**config.mk**
```make
export PLATFORM = ihp-sg13g2
export DESIGN_NAME = st_wbuf_flat
export DESIGN_NICKNAME = d
export VERILOG_FILES = /design/src/rtl/st_wbuf_if.sv /design/src/rtl/st_wbuf.sv /design/src/flat_wrapper.sv
export SDC_FILE = /design/constraint.sdc
export NUM_CORES = 1
export LEC_CHECK = 0
export BUFFER_PORTS_ARGS = -buffer_cell sg13g2_buf_2
export CAP_MARGIN = 20
export CORE_UTILIZATION = 55
export CTS_CLUSTER_SIZE = 6
export DETAILED_ROUTE_END_ITERATION = 10
export PLACE_DENSITY = 0.92
export SETUP_SLACK_MARGIN = 0.5
export SYNTH_ARGS = -nofsm -noshare
export SYNTH_HDL_FRONTEND = slang
export SYNTH_SLANG_ARGS = --single-unit
```
**constraint.sdc**
```tcl
create_clock -name clock -period 1.55 [get_ports clock]
set_input_delay 0.155 -clock clock [delete_from_list [all_inputs] [get_ports clock]]
set_output_delay 0.155 -clock clock [all_outputs]
set_load 0.03 [all_outputs]
```
**src/rtl/st_wbuf_if.sv**
```systemverilog
// Store write-buffer bus: pipeline store request channel, memory write
// channel and the busy indication, grouped for st_wbuf.
// master = pipeline/memory side driver, slave = the buffer itself.
interface st_wbuf_if;
   logic        st_valid;
   logic        st_ready;
   logic [63:0] st_addr;
   logic [63:0] st_data;
   logic [1:0]  st_size;
   logic        st_misalign;
   logic        mem_wvalid;
   logic        mem_wready;
   logic [63:0] mem_waddr;
   logic [63:0] mem_wdata;
   logic [7:0]  mem_wstrb;
   logic        busy;

   modport master (
      output st_valid, st_addr, st_data, st_size, mem_wready,
      input  st_ready, st_misalign, mem_wvalid, mem_waddr, mem_wdata,
             mem_wstrb, busy
   );

   modport slave (
      input  st_valid, st_addr, st_data, st_size, mem_wready,
      output st_ready, st_misalign, mem_wvalid, mem_waddr, mem_wdata,
             mem_wstrb, busy
   );
endinterface

```
**src/rtl/st_wbuf.sv**
```systemverilog
// st_wbuf: store write buffer. Turns pipeline stores into doubleword-aligned
// write beats (lane-shifted data + byte strobe), queues them in a DEPTH-entry
// FIFO and drains them to the data-memory write port over valid/ready.
// Optional feature macro: ST_FWD_EN adds ld_addr/ld_strb/ld_conflict so the
// load unit can stall only on an overlapping buffered store.
module st_wbuf #(
   parameter int DEPTH = 2,
   parameter int PTR_W = 1
) (
   input  logic        clock,
   input  logic        reset,
   st_wbuf_if.slave    bus
`ifdef ST_FWD_EN
   ,
   input  logic [63:0] ld_addr,
   input  logic [7:0]  ld_strb,
   output logic        ld_conflict
`endif
);

   typedef struct packed {
      logic [60:0] line;   // waddr[63:3]
      logic [63:0] data;   // lane-aligned data
      logic [7:0]  strb;   // byte strobe
   } entry_t;

   localparam logic [PTR_W:0] FULL_CNT = DEPTH[PTR_W:0];

   entry_t           mem [DEPTH];
   logic [DEPTH-1:0] vld;
   logic [PTR_W-1:0] wr_ptr;
   logic [PTR_W-1:0] rd_ptr;
   logic [PTR_W:0]   count;

   logic [7:0]  base_strb;
   logic [7:0]  new_strb;
   logic [63:0] new_data;
   logic        misalign;
   logic        full;
   logic        push;
   logic        pop;
   entry_t      head;

   // Size decode to the base strobe and alignment check of the incoming store.
   always_comb begin
      base_strb = 8'h01;
      misalign  = 1'b0;
      case (bus.st_size)
         2'b00: base_strb = 8'h01;
         2'b01: begin
            base_strb = 8'h03;
            misalign  = bus.st_addr[0];
         end
         2'b10: begin
            base_strb = 8'h0F;
            misalign  = (bus.st_addr[1:0] != 2'b00);
         end
         default: begin
            base_strb = 8'hFF;
            misalign  = (bus.st_addr[2:0] != 3'b000);
         end
      endcase
   end

   assign new_strb = base_strb << bus.st_addr[2:0];
   assign new_data = bus.st_data << {bus.st_addr[2:0], 3'b000};

   assign full  = (count == FULL_CNT);
   // Misaligned requests are consumed (ready unaffected) but never enqueued.
   assign push  = bus.st_valid && !full && !misalign;
   assign pop   = vld[rd_ptr] && bus.mem_wready;
   assign head  = mem[rd_ptr];

   // Inputs are ignored while reset is held, so the trap flag is gated too.
   assign bus.st_misalign = reset && bus.st_valid && misalign;
   assign bus.st_ready    = !full;
   assign bus.mem_wvalid  = vld[rd_ptr];
   assign bus.mem_waddr   = {head.line, 3'b000};
   assign bus.mem_wdata   = head.data;
   assign bus.mem_wstrb   = head.strb;
   assign bus.busy        = (count != '0);

   // FIFO storage, valid bits, pointers and occupancy count.
   always_ff @(posedge clock or negedge reset) begin
      if (!reset) begin
         for (int i = 0; i < DEPTH; i++) mem[i] <= '0;
         vld    <= '0;
         wr_ptr <= '0;
         rd_ptr <= '0;
         count  <= '0;
      end else begin
         // push and pop never hit the same slot: push needs !full, pop needs
         // a valid head, and the pointers only coincide when full or empty.
         if (push) begin
            mem[wr_ptr] <= '{line: bus.st_addr[63:3], data: new_data, strb: new_strb};
            vld[wr_ptr] <= 1'b1;
            wr_ptr      <= PTR_W'(wr_ptr + 1'b1);
         end
         if (pop) begin
            vld[rd_ptr] <= 1'b0;
            rd_ptr      <= PTR_W'(rd_ptr + 1'b1);
         end
         case ({push, pop})
            2'b10:   count <= count + 1'b1;
            2'b01:   count <= count - 1'b1;
            default: count <= count;
         endcase
      end
   end

`ifdef ST_FWD_EN
   logic unused_ld_lo;
   assign unused_ld_lo = ^ld_addr[2:0];

   // A load conflicts with any buffered beat on the same doubleword that
   // shares at least one byte lane.
   always_comb begin
      ld_conflict = 1'b0;
      for (int i = 0; i < DEPTH; i++) begin
         if (vld[i] && (mem[i].line == ld_addr[63:3]) && ((mem[i].strb & ld_strb) != 8'h00))
            ld_conflict = 1'b1;
      end
   end
`endif

endmodule

```
**src/flat_wrapper.sv**
```systemverilog
// flat-port wrapper written by rule: the top's interface ports become plain ports
module st_wbuf_flat 
#(
   parameter int DEPTH = 2,
   parameter int PTR_W = 1
)
  (clock, reset, bus_st_valid, bus_st_addr, bus_st_data, bus_st_size, bus_mem_wready, bus_st_ready, bus_st_misalign, bus_mem_wvalid, bus_mem_waddr, bus_mem_wdata, bus_mem_wstrb, bus_busy);
  st_wbuf_if bus_i ();
  input  logic clock;
  input  logic reset;
  input wire logic [$bits(bus_i.st_valid)-1:0] bus_st_valid;
  input wire logic [$bits(bus_i.st_addr)-1:0] bus_st_addr;
  input wire logic [$bits(bus_i.st_data)-1:0] bus_st_data;
  input wire logic [$bits(bus_i.st_size)-1:0] bus_st_size;
  input wire logic [$bits(bus_i.mem_wready)-1:0] bus_mem_wready;
  output wire logic [$bits(bus_i.st_ready)-1:0] bus_st_ready;
  output wire logic [$bits(bus_i.st_misalign)-1:0] bus_st_misalign;
  output wire logic [$bits(bus_i.mem_wvalid)-1:0] bus_mem_wvalid;
  output wire logic [$bits(bus_i.mem_waddr)-1:0] bus_mem_waddr;
  output wire logic [$bits(bus_i.mem_wdata)-1:0] bus_mem_wdata;
  output wire logic [$bits(bus_i.mem_wstrb)-1:0] bus_mem_wstrb;
  output wire logic [$bits(bus_i.busy)-1:0] bus_busy;
  assign bus_i.st_valid = bus_st_valid;
  assign bus_i.st_addr = bus_st_addr;
  assign bus_i.st_data = bus_st_data;
  assign bus_i.st_size = bus_st_size;
  assign bus_i.mem_wready = bus_mem_wready;
  assign bus_st_ready = bus_i.st_ready;
  assign bus_st_misalign = bus_i.st_misalign;
  assign bus_mem_wvalid = bus_i.mem_wvalid;
  assign bus_mem_waddr = bus_i.mem_waddr;
  assign bus_mem_wdata = bus_i.mem_wdata;
  assign bus_mem_wstrb = bus_i.mem_wstrb;
  assign bus_busy = bus_i.busy;
  st_wbuf #(.DEPTH(DEPTH), .PTR_W(PTR_W)) u_core (.clock(clock), .reset(reset), .bus(bus_i));
endmodule
```
==> results of run 1 <==
[metrics by stage]
step / worst slack [ns] / area [sq um]
after floorplan: 0.338 / 25200
after global placement: 0.0480 / 28000
after detailed placement: -0.0115 / 28000
after CTS: 0.246 / 32800
after global routing: 0.193 / 34500
final: 0.267 / 34500
[worst register-to-register path, stage delays in order, from the launching register on]
cell and delay [ns]:
sg13g2_dfrbpq_2 0.21, sg13g2_buf_8 0.11, sg13g2_buf_16 0.08, sg13g2_mux2_2 0.16
sg13g2_buf_1 0.09, sg13g2_nand2_2 0.08, sg13g2_mux2_1 0.17, sg13g2_nand4_1 0.08
[metal layers]
metal / track usage / up-vias / wire [microns]
Metal1: - / 4861 / -
Metal4: 0.0132 / 9 / 4260
Metal2: 0.335 / 5165 / 36200
Metal3: 0.176 / 500 / 24600
Metal5: 0 / - / 54
[sequential cells by signal, indices dropped and copies added (netlist names)]
name,count
u_core.vld,2
u_core.count,2
u_core.mem,266
u_core.wr_ptr,1
u_core.rd_ptr,1
[cell usage after synthesis (all sizes together)]
master  number
and2        17
a221oi       1
tielo        1
mux4        16
nor2b       14
buf         77
or3          1
nand4        2
mux2       459
a21oi        6
o21ai       14
nor2        37
a21o         2
nand2       22
inv         15
nand3        3
nor3        19
nand3b       4
a22oi       17
xor2         1
dfrbpq     272
or2          3
nand2b       2
xnor2        1
[logic make-up after synthesis]
kind of cell	count (synthesis)	synth area share
mux	475	0.360
flops	272	0.537
simple gates	124	0.0422
buf+inv	92	0.0435
compound gates	40	0.0163
xor+xnor	2	0.00117
other cells	1	0.000292
[cell type report]
class	count	area, sq um	share of cell area
flip-flops and latches	272	13300	0.386
multi-input cells	641	10500	0.304
repair buffers	512	8200	0.238
clock buffers	57	2390	0.0692
inverters	15	87.1	0.00252
tie cells	3	21.8	0.000631
clock inverters	1	10.9	0.000315
[cell usage in the layout, fill, tap and decap left out, types with 16 or more instances in the layout]
cell type / netlist / layout
sg13g2_buf_2: 11 / 161
sg13g2_mux2_2: 0 / 28
sg13g2_buf_4: 18 / 106
sg13g2_buf_1: 33 / 112
sg13g2_mux2_1: 459 / 431
sg13g2_buf_16: 2 / 106
sg13g2_buf_8: 13 / 83
sg13g2_nor2_1: 37 / 37
sg13g2_dfrbpq_1: 272 / 270
sg13g2_and2_1: 17 / 17
sg13g2_a22oi_1: 17 / 17
sg13g2_nor3_1: 18 / 17
sg13g2_nand2_1: 22 / 20
sg13g2_mux4_1: 16 / 16
[power breakdown]
group          internal (mW)  switching, mW
logic                   8.45           6.04
registers               13.9           1.36
clock network           4.90           2.33
total                   27.3           9.73
[timing repair]
item	CTS	global route
setup buffers	23	33
pin swaps	5	7
resized for setup	326	124
hold endpoints to repair	0	1
hold buffers	0	1
setup endpoints to repair	379	359
[how the worst max path moves through the flow]
stage               slack (ns)                 to      startpoint
finish                    0.27  bus_mem_wdata[46]   u_core.rd_ptr
global route              0.19  bus_mem_wdata[46]   u_core.rd_ptr
CTS                       0.25  bus_mem_wdata[46]   u_core.rd_ptr
detailed placement       -0.01    u_core.mem[126]  bus_st_addr[2]
global placement          0.05    u_core.mem[129]  bus_st_addr[2]
floorplan                 0.34    u_core.mem[152]  bus_st_addr[2]
==> results.cfg, run 1 <==
[setup_path]
cp.required_ns = 1.39
worstSetupEndpointType = primary output
cpPeakStageDelay_ns = 0.22
critical_path.reg2reg.endpoint = u_core.count[1]
crit_path_cell_trace = buf_8, buf_16, buf_16, mux2_2, buf_8
cp_top_family = buffers and inverters
total_buffers_and_inverters_traversed_by_the_critical_path = 4
reg2reg_slack_ns = 0.43
crit_path_start_kind = flip-flop
slowest_stage = sg13g2_dfrbpq_2
worstRegToRegCells = 7
r2r-start = u_core.rd_ptr
critical_path_depth = 5
setup.worst_path.class = reg -> out
cp_data_arrival_time_ns = 1.13
max_fo_critical_path = 7

[logic_synthesis]
main_area_contributors_after_synthesis = sg13g2_dfrbpq_1, sg13g2_mux2_1, sg13g2_mux4_1, sg13g2_buf_8, sg13g2_nor2_1
synthDominantCellAreaShare = 0.537
post_synth.cell_area_avg_sq_um = 24.7
synth_cell_types = 29
syn_inst = 1006
seq_area_frac_synth = 0.537
ys.warnings.count = 1
mapped_cell_area_sq_um = 24800
yosys_register_bits = 272
yosysTopAreaCell = sg13g2_dfrbpq_1

[sta]
setup_viol = 0
hold_ws_ns = 0.0403
relative_max_transition_margin = 0.890
setup-tns-final_ns = 0
fmaxAchievable_mhz = 779
post-route-period-util = 0.828
hold_viol = 0
finalMaxSlewViolations = 0
rsz0062_at_grt = yes
worst_clock_skew_ns = 0.0135
tightestPinTransition_ns = 0.275
drv_fanout = 0
layout_min_cycle_time_ns = 1.28

[detailed_routing]
route.detailed.drc = 0
postRouteAntennaNets = 0
detailroute.via_count = 10535
drtPass1Iterations = 6
post_drt_wl_per_cell_microns = 43.4
vias_per_cell = 7.02
finalWirelength_microns = 65100
detail_route.iter0.violations = 835

[final_layout]
nNetsFinal = 1634
final_layout_size_suffix_gt1_frac = 0.328
n_fill_cell = 1343
num_antenna_cells = 0
syn2layout_area_growth_pct = 39.0
finish.cell_count_without_fillers = 1501
final_core_utilization = 0.783

[global_route]
number_of_global_route_vias_before_repair = 10605
track_usage = 0.127
grt_start_max_net_pins = 9
grt_first_pass_wirelength_microns = 88100
antenna_violations_before_repair = 0
total_grt_overflow = 0

[placed_design]
post-dp-hpwl_microns = 43300
dp_cells = 1386
finalWeightedCongestion = 0.519
io_buffers = 270

[clocking]
worstSkewPairLatency_ns = 0.32
root_buffer = sg13g2_buf_8
h_tree_level_count = 3
number_of_buffers_created_by_cts = 55
clkTransAtPathRegs_ns = 0.02
cts_sinks = 272
cts_tree = done
longest_clk_path_bufs = 3

[hold_path]
worstHoldStart = bus_st_addr[15]
hold_end = u_core.mem[217]
hp-class = in -> reg
hold_depth = 2

[floorplanning]
tap_cells = 0
die_x_microns = 247
initial_core_utilization = 0.563
ioPinCount = 274
floorplan.die_area_sq_um = 61200
fp-row-count = 55
die_y_microns = 247
core_area_sq_um = 44100

[power]
power.density_nw_per_um2 = 1070
cellLeakagePower_nw = 1040
peakVddDrop_mv = 22.9
post_route_total_power_mw = 37.0

[run_status]
outcome = finished clean

[run]
drv_cap = 0
Note: power is estimated with default switching activity, not from simulation.
==> run 2, diff against run 1 <==
==> constraint.sdc (replaced) <==
create_clock -name clock -period 1.2 [get_ports clock]
set_input_delay 0.12 -clock clock [delete_from_list [all_inputs] [get_ports clock]]
set_output_delay 0.12 -clock clock [all_outputs]
set_load 0.03 [all_outputs]
==> run 2 against run 1 <==
  * The run now ends with setup timing unresolved
  * Sequential power grew 29%
  * Register-to-register slack lost 0.31 ns
  * Non-clock buffer count grew 63
  * Sequential cell count is the same
  * Utilization grew 0.81 points
  * Largest cell class unchanged
==> results.cfg, run 2 (synthesis results as in run 1) <==
[run_status]
outcome = finished with violations
failing_checks = setup timing

[final_layout]
ff_latch_area_sq_um = 13300
multi_input_area_sq_um = 10700
layout_common_cells = sg13g2_mux2_1, sg13g2_dfrbpq_1, sg13g2_buf_2, sg13g2_mux2_2, sg13g2_buf_8
nNetsFinal = 1697
final_core_utilization = 0.791
reg.largest.list = u_core.mem (266), u_core.count (2), u_core.vld (2)
n_fill_cell = 1359
syn2layout_area_growth_pct = 40.5
registers.top_by_ff_count = u_core.mem
finish.cell_count_without_fillers = 1569
layout_commonest_cell = sg13g2_mux2_1
num_antenna_cells = 0
largest_register_ff_count = 266
final_layout_size_suffix_gt1_frac = 0.381

[floorplanning]
core_area_sq_um = 44100
fp-row-count = 55
tap_cells = 0
initial_core_utilization = 0.563
ioPinCount = 274
die_y_microns = 247
floorplan.die_area_sq_um = 61200
die_x_microns = 247

[detailed_routing]
postRouteAntennaNets = 0
detail_route.iter0.violations = 922
detailroute.wirelength.metal4_microns = 4050
drtPass1Iterations = 4
vias_per_cell = 6.98
route.layer.metal2.wl_microns = 37400
route.detailed.drc = 0
detailroute.via_count = 10958
post_drt_wl_per_cell_microns = 42.5
dr_wl_metal3_microns = 25300
top_layer_used = Metal5
finalWirelength_microns = 66800

[sta]
rsz0062_at_grt = yes
setup_viol = 62
worst_clock_skew_ns = 0.0143
final_critical_path_setup_slack_ns = -0.0562
post-route-period-util = 1.05
fmaxAchievable_mhz = 796
finalMaxSlewViolations = 0
drv_fanout = 0
setup-tns-final_ns = -0.926
layout_min_cycle_time_ns = 1.26
tightestPinTransition_ns = 0.240
relative_max_transition_margin = 0.904
hold_viol = 0

[clocking]
number_of_buffers_created_by_cts = 55
root_buffer = sg13g2_buf_8
h_tree_level_count = 3
cts_tree = done
cts_sinks = 272
longest_clk_path_bufs = 3
worstSkewPairLatency_ns = 0.32
clkTransAtPathRegs_ns = 0.02

[setup_path]
cp_data_arrival_time_ns = 1.14
reg2reg_slack_ns = 0.12
crit_path_start_kind = flip-flop
worstSetupStartpoint = u_core.rd_ptr
endpoint = bus_mem_waddr[3]
critical_path.reg2reg.endpoint = u_core.mem[79]
worstSetupEndpointType = primary output
worstRegToRegCells = 7
cp.required_ns = 1.08
r2r-start = u_core.count[0]
setup.worst_path.class = reg -> out
max_fo_critical_path = 8

[hold_path]
hp-class = in -> reg

[global_route]
antenna_violations_before_repair = 0
total_grt_overflow = 0
grt_first_pass_wirelength_microns = 94100
grt_start_max_net_pins = 9
number_of_global_route_vias_before_repair = 11182
track_usage = 0.136

[placed_design]
dp_cells = 1436
io_buffers = 270
post-dp-hpwl_microns = 44800
finalWeightedCongestion = 0.521
preCtsSetupSlack_ns = -0.139

[power]
peakVddDrop_mv = 20.3
cellLeakagePower_nw = 1010
power.density_nw_per_um2 = 1390

[run]
drv_cap = 0
[run 2: critical path, stage by stage, from the launching register on]
cell             delay, ns
sg13g2_dfrbpq_2       0.20
sg13g2_buf_8          0.08
sg13g2_buf_16         0.08
sg13g2_buf_16         0.07
sg13g2_buf_16         0.07
sg13g2_mux2_2         0.21
sg13g2_buf_8          0.10
[run 2: layout make-up]
type                    instances  area share
clock buffers                  62      0.0695
inverters                      15     0.00239
tie cells                       3    0.000624
multi-input cells             641       0.306
flip-flops and latches        272       0.382
repair buffers                575       0.239
clock inverters                 1    0.000312
[run 2: worst min path at each step]
| stage | from | cells past startpoint | slack [ns] | end |
|---|---|---|---|---|
| floorplan | reset | 0 | 0.22 | u_core.count[0] |
| global placement | u_core.wr_ptr | 1 | 0.28 | u_core.wr_ptr |
| detailed placement | u_core.wr_ptr | 1 | 0.28 | u_core.wr_ptr |
| CTS | bus_st_addr[10] | 2 | 0.0004 | u_core.mem[212] |
| global route | bus_st_addr[31] | 2 | 0.01 | u_core.mem[100] |
| finish | bus_mem_wready | 3 | 0.04 | u_core.count[0] |
[run 2: through the flow]
stage	hold slack [ns]	power [mW]	cell area (sq um)
finish	0.0420	48.3	34900
global route	0.0103	49.8	34900
CTS	0.000436	47.1	34500
detailed placement	0.283	33.8	29100
global placement	0.284	33.4	29100
floorplan	0.217	29.7	26100
[run 2: timing repair]
item / in CTS / in global routing
endpoints found under the hold margin: 100 / 4
endpoints found under the setup margin: 437 / 439
hold buffers: 57 / 3
setup buffers: 9 / 1
gates resized for setup: 260 / 23
[run 2: layer usage]
metal   track usage  vias to the layer above
Metal1            -                     4999
Metal2        0.373                     5475
Metal5            0                        -
Metal3        0.184                      480
Metal4      0.00780                        4
[run 2: power breakdown]
part / internal [mW] / switching (mW) / total, mW
clock: 6.38 / 3.13 / 9.50
sequential: 18.0 / 1.74 / 19.8
combinational: 11.2 / 7.89 / 19.1
total: 35.6 / 12.8 / 48.3
==> run 3, diff against run 2 <==
--- a/config.mk
+++ b/config.mk
@@ -11,6 +11,7 @@
 export CTS_CLUSTER_SIZE = 6
 export DETAILED_ROUTE_END_ITERATION = 10
 export PLACE_DENSITY = 0.92
+export RECOVER_POWER = 100
 export SETUP_SLACK_MARGIN = 0.5
 export SYNTH_ARGS = -nofsm -noshare
 export SYNTH_HDL_FRONTEND = slang
==> run 3 against run 2 <==
  * The flow still finishes with violations (setup timing)
  * Final cell count is the same
  * Via count grew 0.25%
  * Utilization shrank 0.49 points
  * Global-route usage is the same
  * Setup slack gained 0.0019 ns
  * Die area is the same
  * Power shrank 0.30%
  * Clock-buffer cell count is the same
  * Design area shrank 0.62%
  * Sequential cell count is the same
==> results.cfg, run 3 (synthesis results as in run 1) <==
[final_layout]
registers.top_by_ff_count = u_core.mem
largest_register_ff_count = 266
num_antenna_cells = 0
nNetsFinal = 1697
syn2layout_area_growth_pct = 39.6
finish.cell_count_without_fillers = 1569
layout_commonest_cell = sg13g2_mux2_1
reg.largest.list = u_core.mem (266), u_core.count (2), u_core.vld (2)
final_layout_size_suffix_gt1_frac = 0.365
layout_common_cells = sg13g2_mux2_1, sg13g2_dfrbpq_1, sg13g2_buf_2, sg13g2_buf_1, sg13g2_mux2_2

[clocking]
clkTransAtPathRegs_ns = 0.02
longest_clk_path_bufs = 3
cts_tree = done
root_buffer = sg13g2_buf_8
number_of_buffers_created_by_cts = 55
cts_sinks = 272
h_tree_level_count = 3
worstSkewPairLatency_ns = 0.32

[detailed_routing]
detail_route.iter0.violations = 1040
drtPass1Iterations = 5
finalWirelength_microns = 66800
detailroute.via_count = 10985
postRouteAntennaNets = 0
vias_per_cell = 7.00
post_drt_wl_per_cell_microns = 42.6
route.detailed.drc = 0

[hold_path]
hold_end = u_core.mem[100]
hold_depth = 2
worstHoldStart = bus_st_addr[31]
hp-class = in -> reg

[setup_path]
crit_path_start_kind = flip-flop
cpPeakStageDelay_ns = 0.21
worstRegToRegCells = 7
critical_path.reg2reg.endpoint = u_core.mem[210]
max_fo_critical_path = 8
total_buffers_and_inverters_traversed_by_the_critical_path = 5
r2r-start = u_core.count[0]
reg2reg_slack_ns = -0.03
worstSetupStartpoint = u_core.rd_ptr
worstSetupEndpointType = primary output
crit_path_cell_trace = buf_8, buf_16, buf_16, buf_16, mux2_2, buf_8
setup.worst_path.class = reg -> out
cp_top_family = buffers and inverters
slowest_stage = sg13g2_mux2_2
worst_path_most_repeated_cell = sg13g2_buf_16
cp.required_ns = 1.08
cp_data_arrival_time_ns = 1.13

[sta]
setup-tns-final_ns = -1.61
worst_clock_skew_ns = 0.0130
post-route-period-util = 1.05
final_critical_path_setup_slack_ns = -0.0543
setup_viol = 95
hold_ws_ns = 0.0417
finalMaxSlewViolations = 0
tightestPinTransition_ns = 0.330
drv_fanout = 0
layout_min_cycle_time_ns = 1.25
relative_max_transition_margin = 0.868
fmaxAchievable_mhz = 797
rsz0062_at_grt = yes
hold_viol = 0

[run]
drv_cap = 0

[power]
post_route_total_power_mw = 48.2
power.density_nw_per_um2 = 1390
cellLeakagePower_nw = 1020
peakVddDrop_mv = 26.9

[run_status]
failing_checks = setup timing
outcome = finished with violations

[global_route]
grt_start_max_net_pins = 9
number_of_global_route_vias_before_repair = 11182
antenna_violations_before_repair = 0
grt_first_pass_wirelength_microns = 94100
track_usage = 0.136
total_grt_overflow = 0

[placed_design]
io_buffers = 270
post-dp-hpwl_microns = 44800
preCtsSetupSlack_ns = -0.139
dp_cells = 1436
finalWeightedCongestion = 0.521

[floorplanning]
initial_core_utilization = 0.563
floorplan.die_area_sq_um = 61200
ioPinCount = 274
die_x_microns = 247
fp-row-count = 55
die_y_microns = 247
core_area_sq_um = 44100
tap_cells = 0
-- run 3: cell types whose count changed in the layout (fill, tap and decap cells not counted) --
cell and change:
sg13g2_buf_8 -9, sg13g2_nand2_1 +1, sg13g2_buf_1 +23, sg13g2_inv_2 -1, sg13g2_inv_1 +1, sg13g2_buf_2 -7, sg13g2_buf_4 -7, sg13g2_nand2_2 -1
-- run 3: area by class of cell --
cell class                      instances  area (sq um)
Timing Repair Buffer                  575          8130
Multi-Input combinational cell        641         10700
Sequential cell                       272         13300
Clock inverter                          1          10.9
Clock buffer                           62          2430
Tie cell                                3          21.8
Inverter                               15          81.6
Fill cell                            1391          9440
-- run 3: worst max-delay path by stage --
| stage | end | slack [ns] | depth (start not counted) |
|---|---|---|---|
| global route | bus_mem_waddr[3] | -0.13 | 6 |
| finish | bus_mem_waddr[3] | -0.05 | 6 |
| detailed placement | u_core.mem[92] | -0.14 | 8 |
| floorplan | u_core.mem[152] | 0.02 | 9 |
| CTS | bus_mem_wdata[23] | -0.07 | 5 |
| global placement | u_core.mem[10] | -0.13 | 8 |
-- run 3: stage by stage --
| step | utilization | cell area (sq um) |
|---|---|---|
| 3_5_place_dp | 0.660 | 29100 |
| 2_1_floorplan | - | 26100 |
| 5_1_grt | 0.786 | 34700 |
| 4_1_cts | 0.783 | 34500 |
| 3_3_place_gp | 0.660 | 29100 |
| 6_report | 0.786 | 34700 |
-- run 3: report_power, final --
part / switching [mW] / internal, mW / total [mW]
Sequential: 1.75 / 18.0 / 19.8
Combinational: 7.86 / 11.1 / 18.9
Clock: 3.14 / 6.38 / 9.52
Total: 12.8 / 35.4 / 48.2
-- run 3: repair_timing --
item,4_1_cts,5_1_grt
hold buffers,57,3
endpoints found under the setup margin,437,439
setup buffers,9,1
hold endpoints to repair,100,4
resized for setup,260,23
pin swaps,0,0
-- run 3: metal layers --
metal / track usage / wire length (microns)
Metal2: 0.373 / 37400
Metal4: 0.00780 / 4070
Metal3: 0.184 / 25300
Metal5: 0 / 1
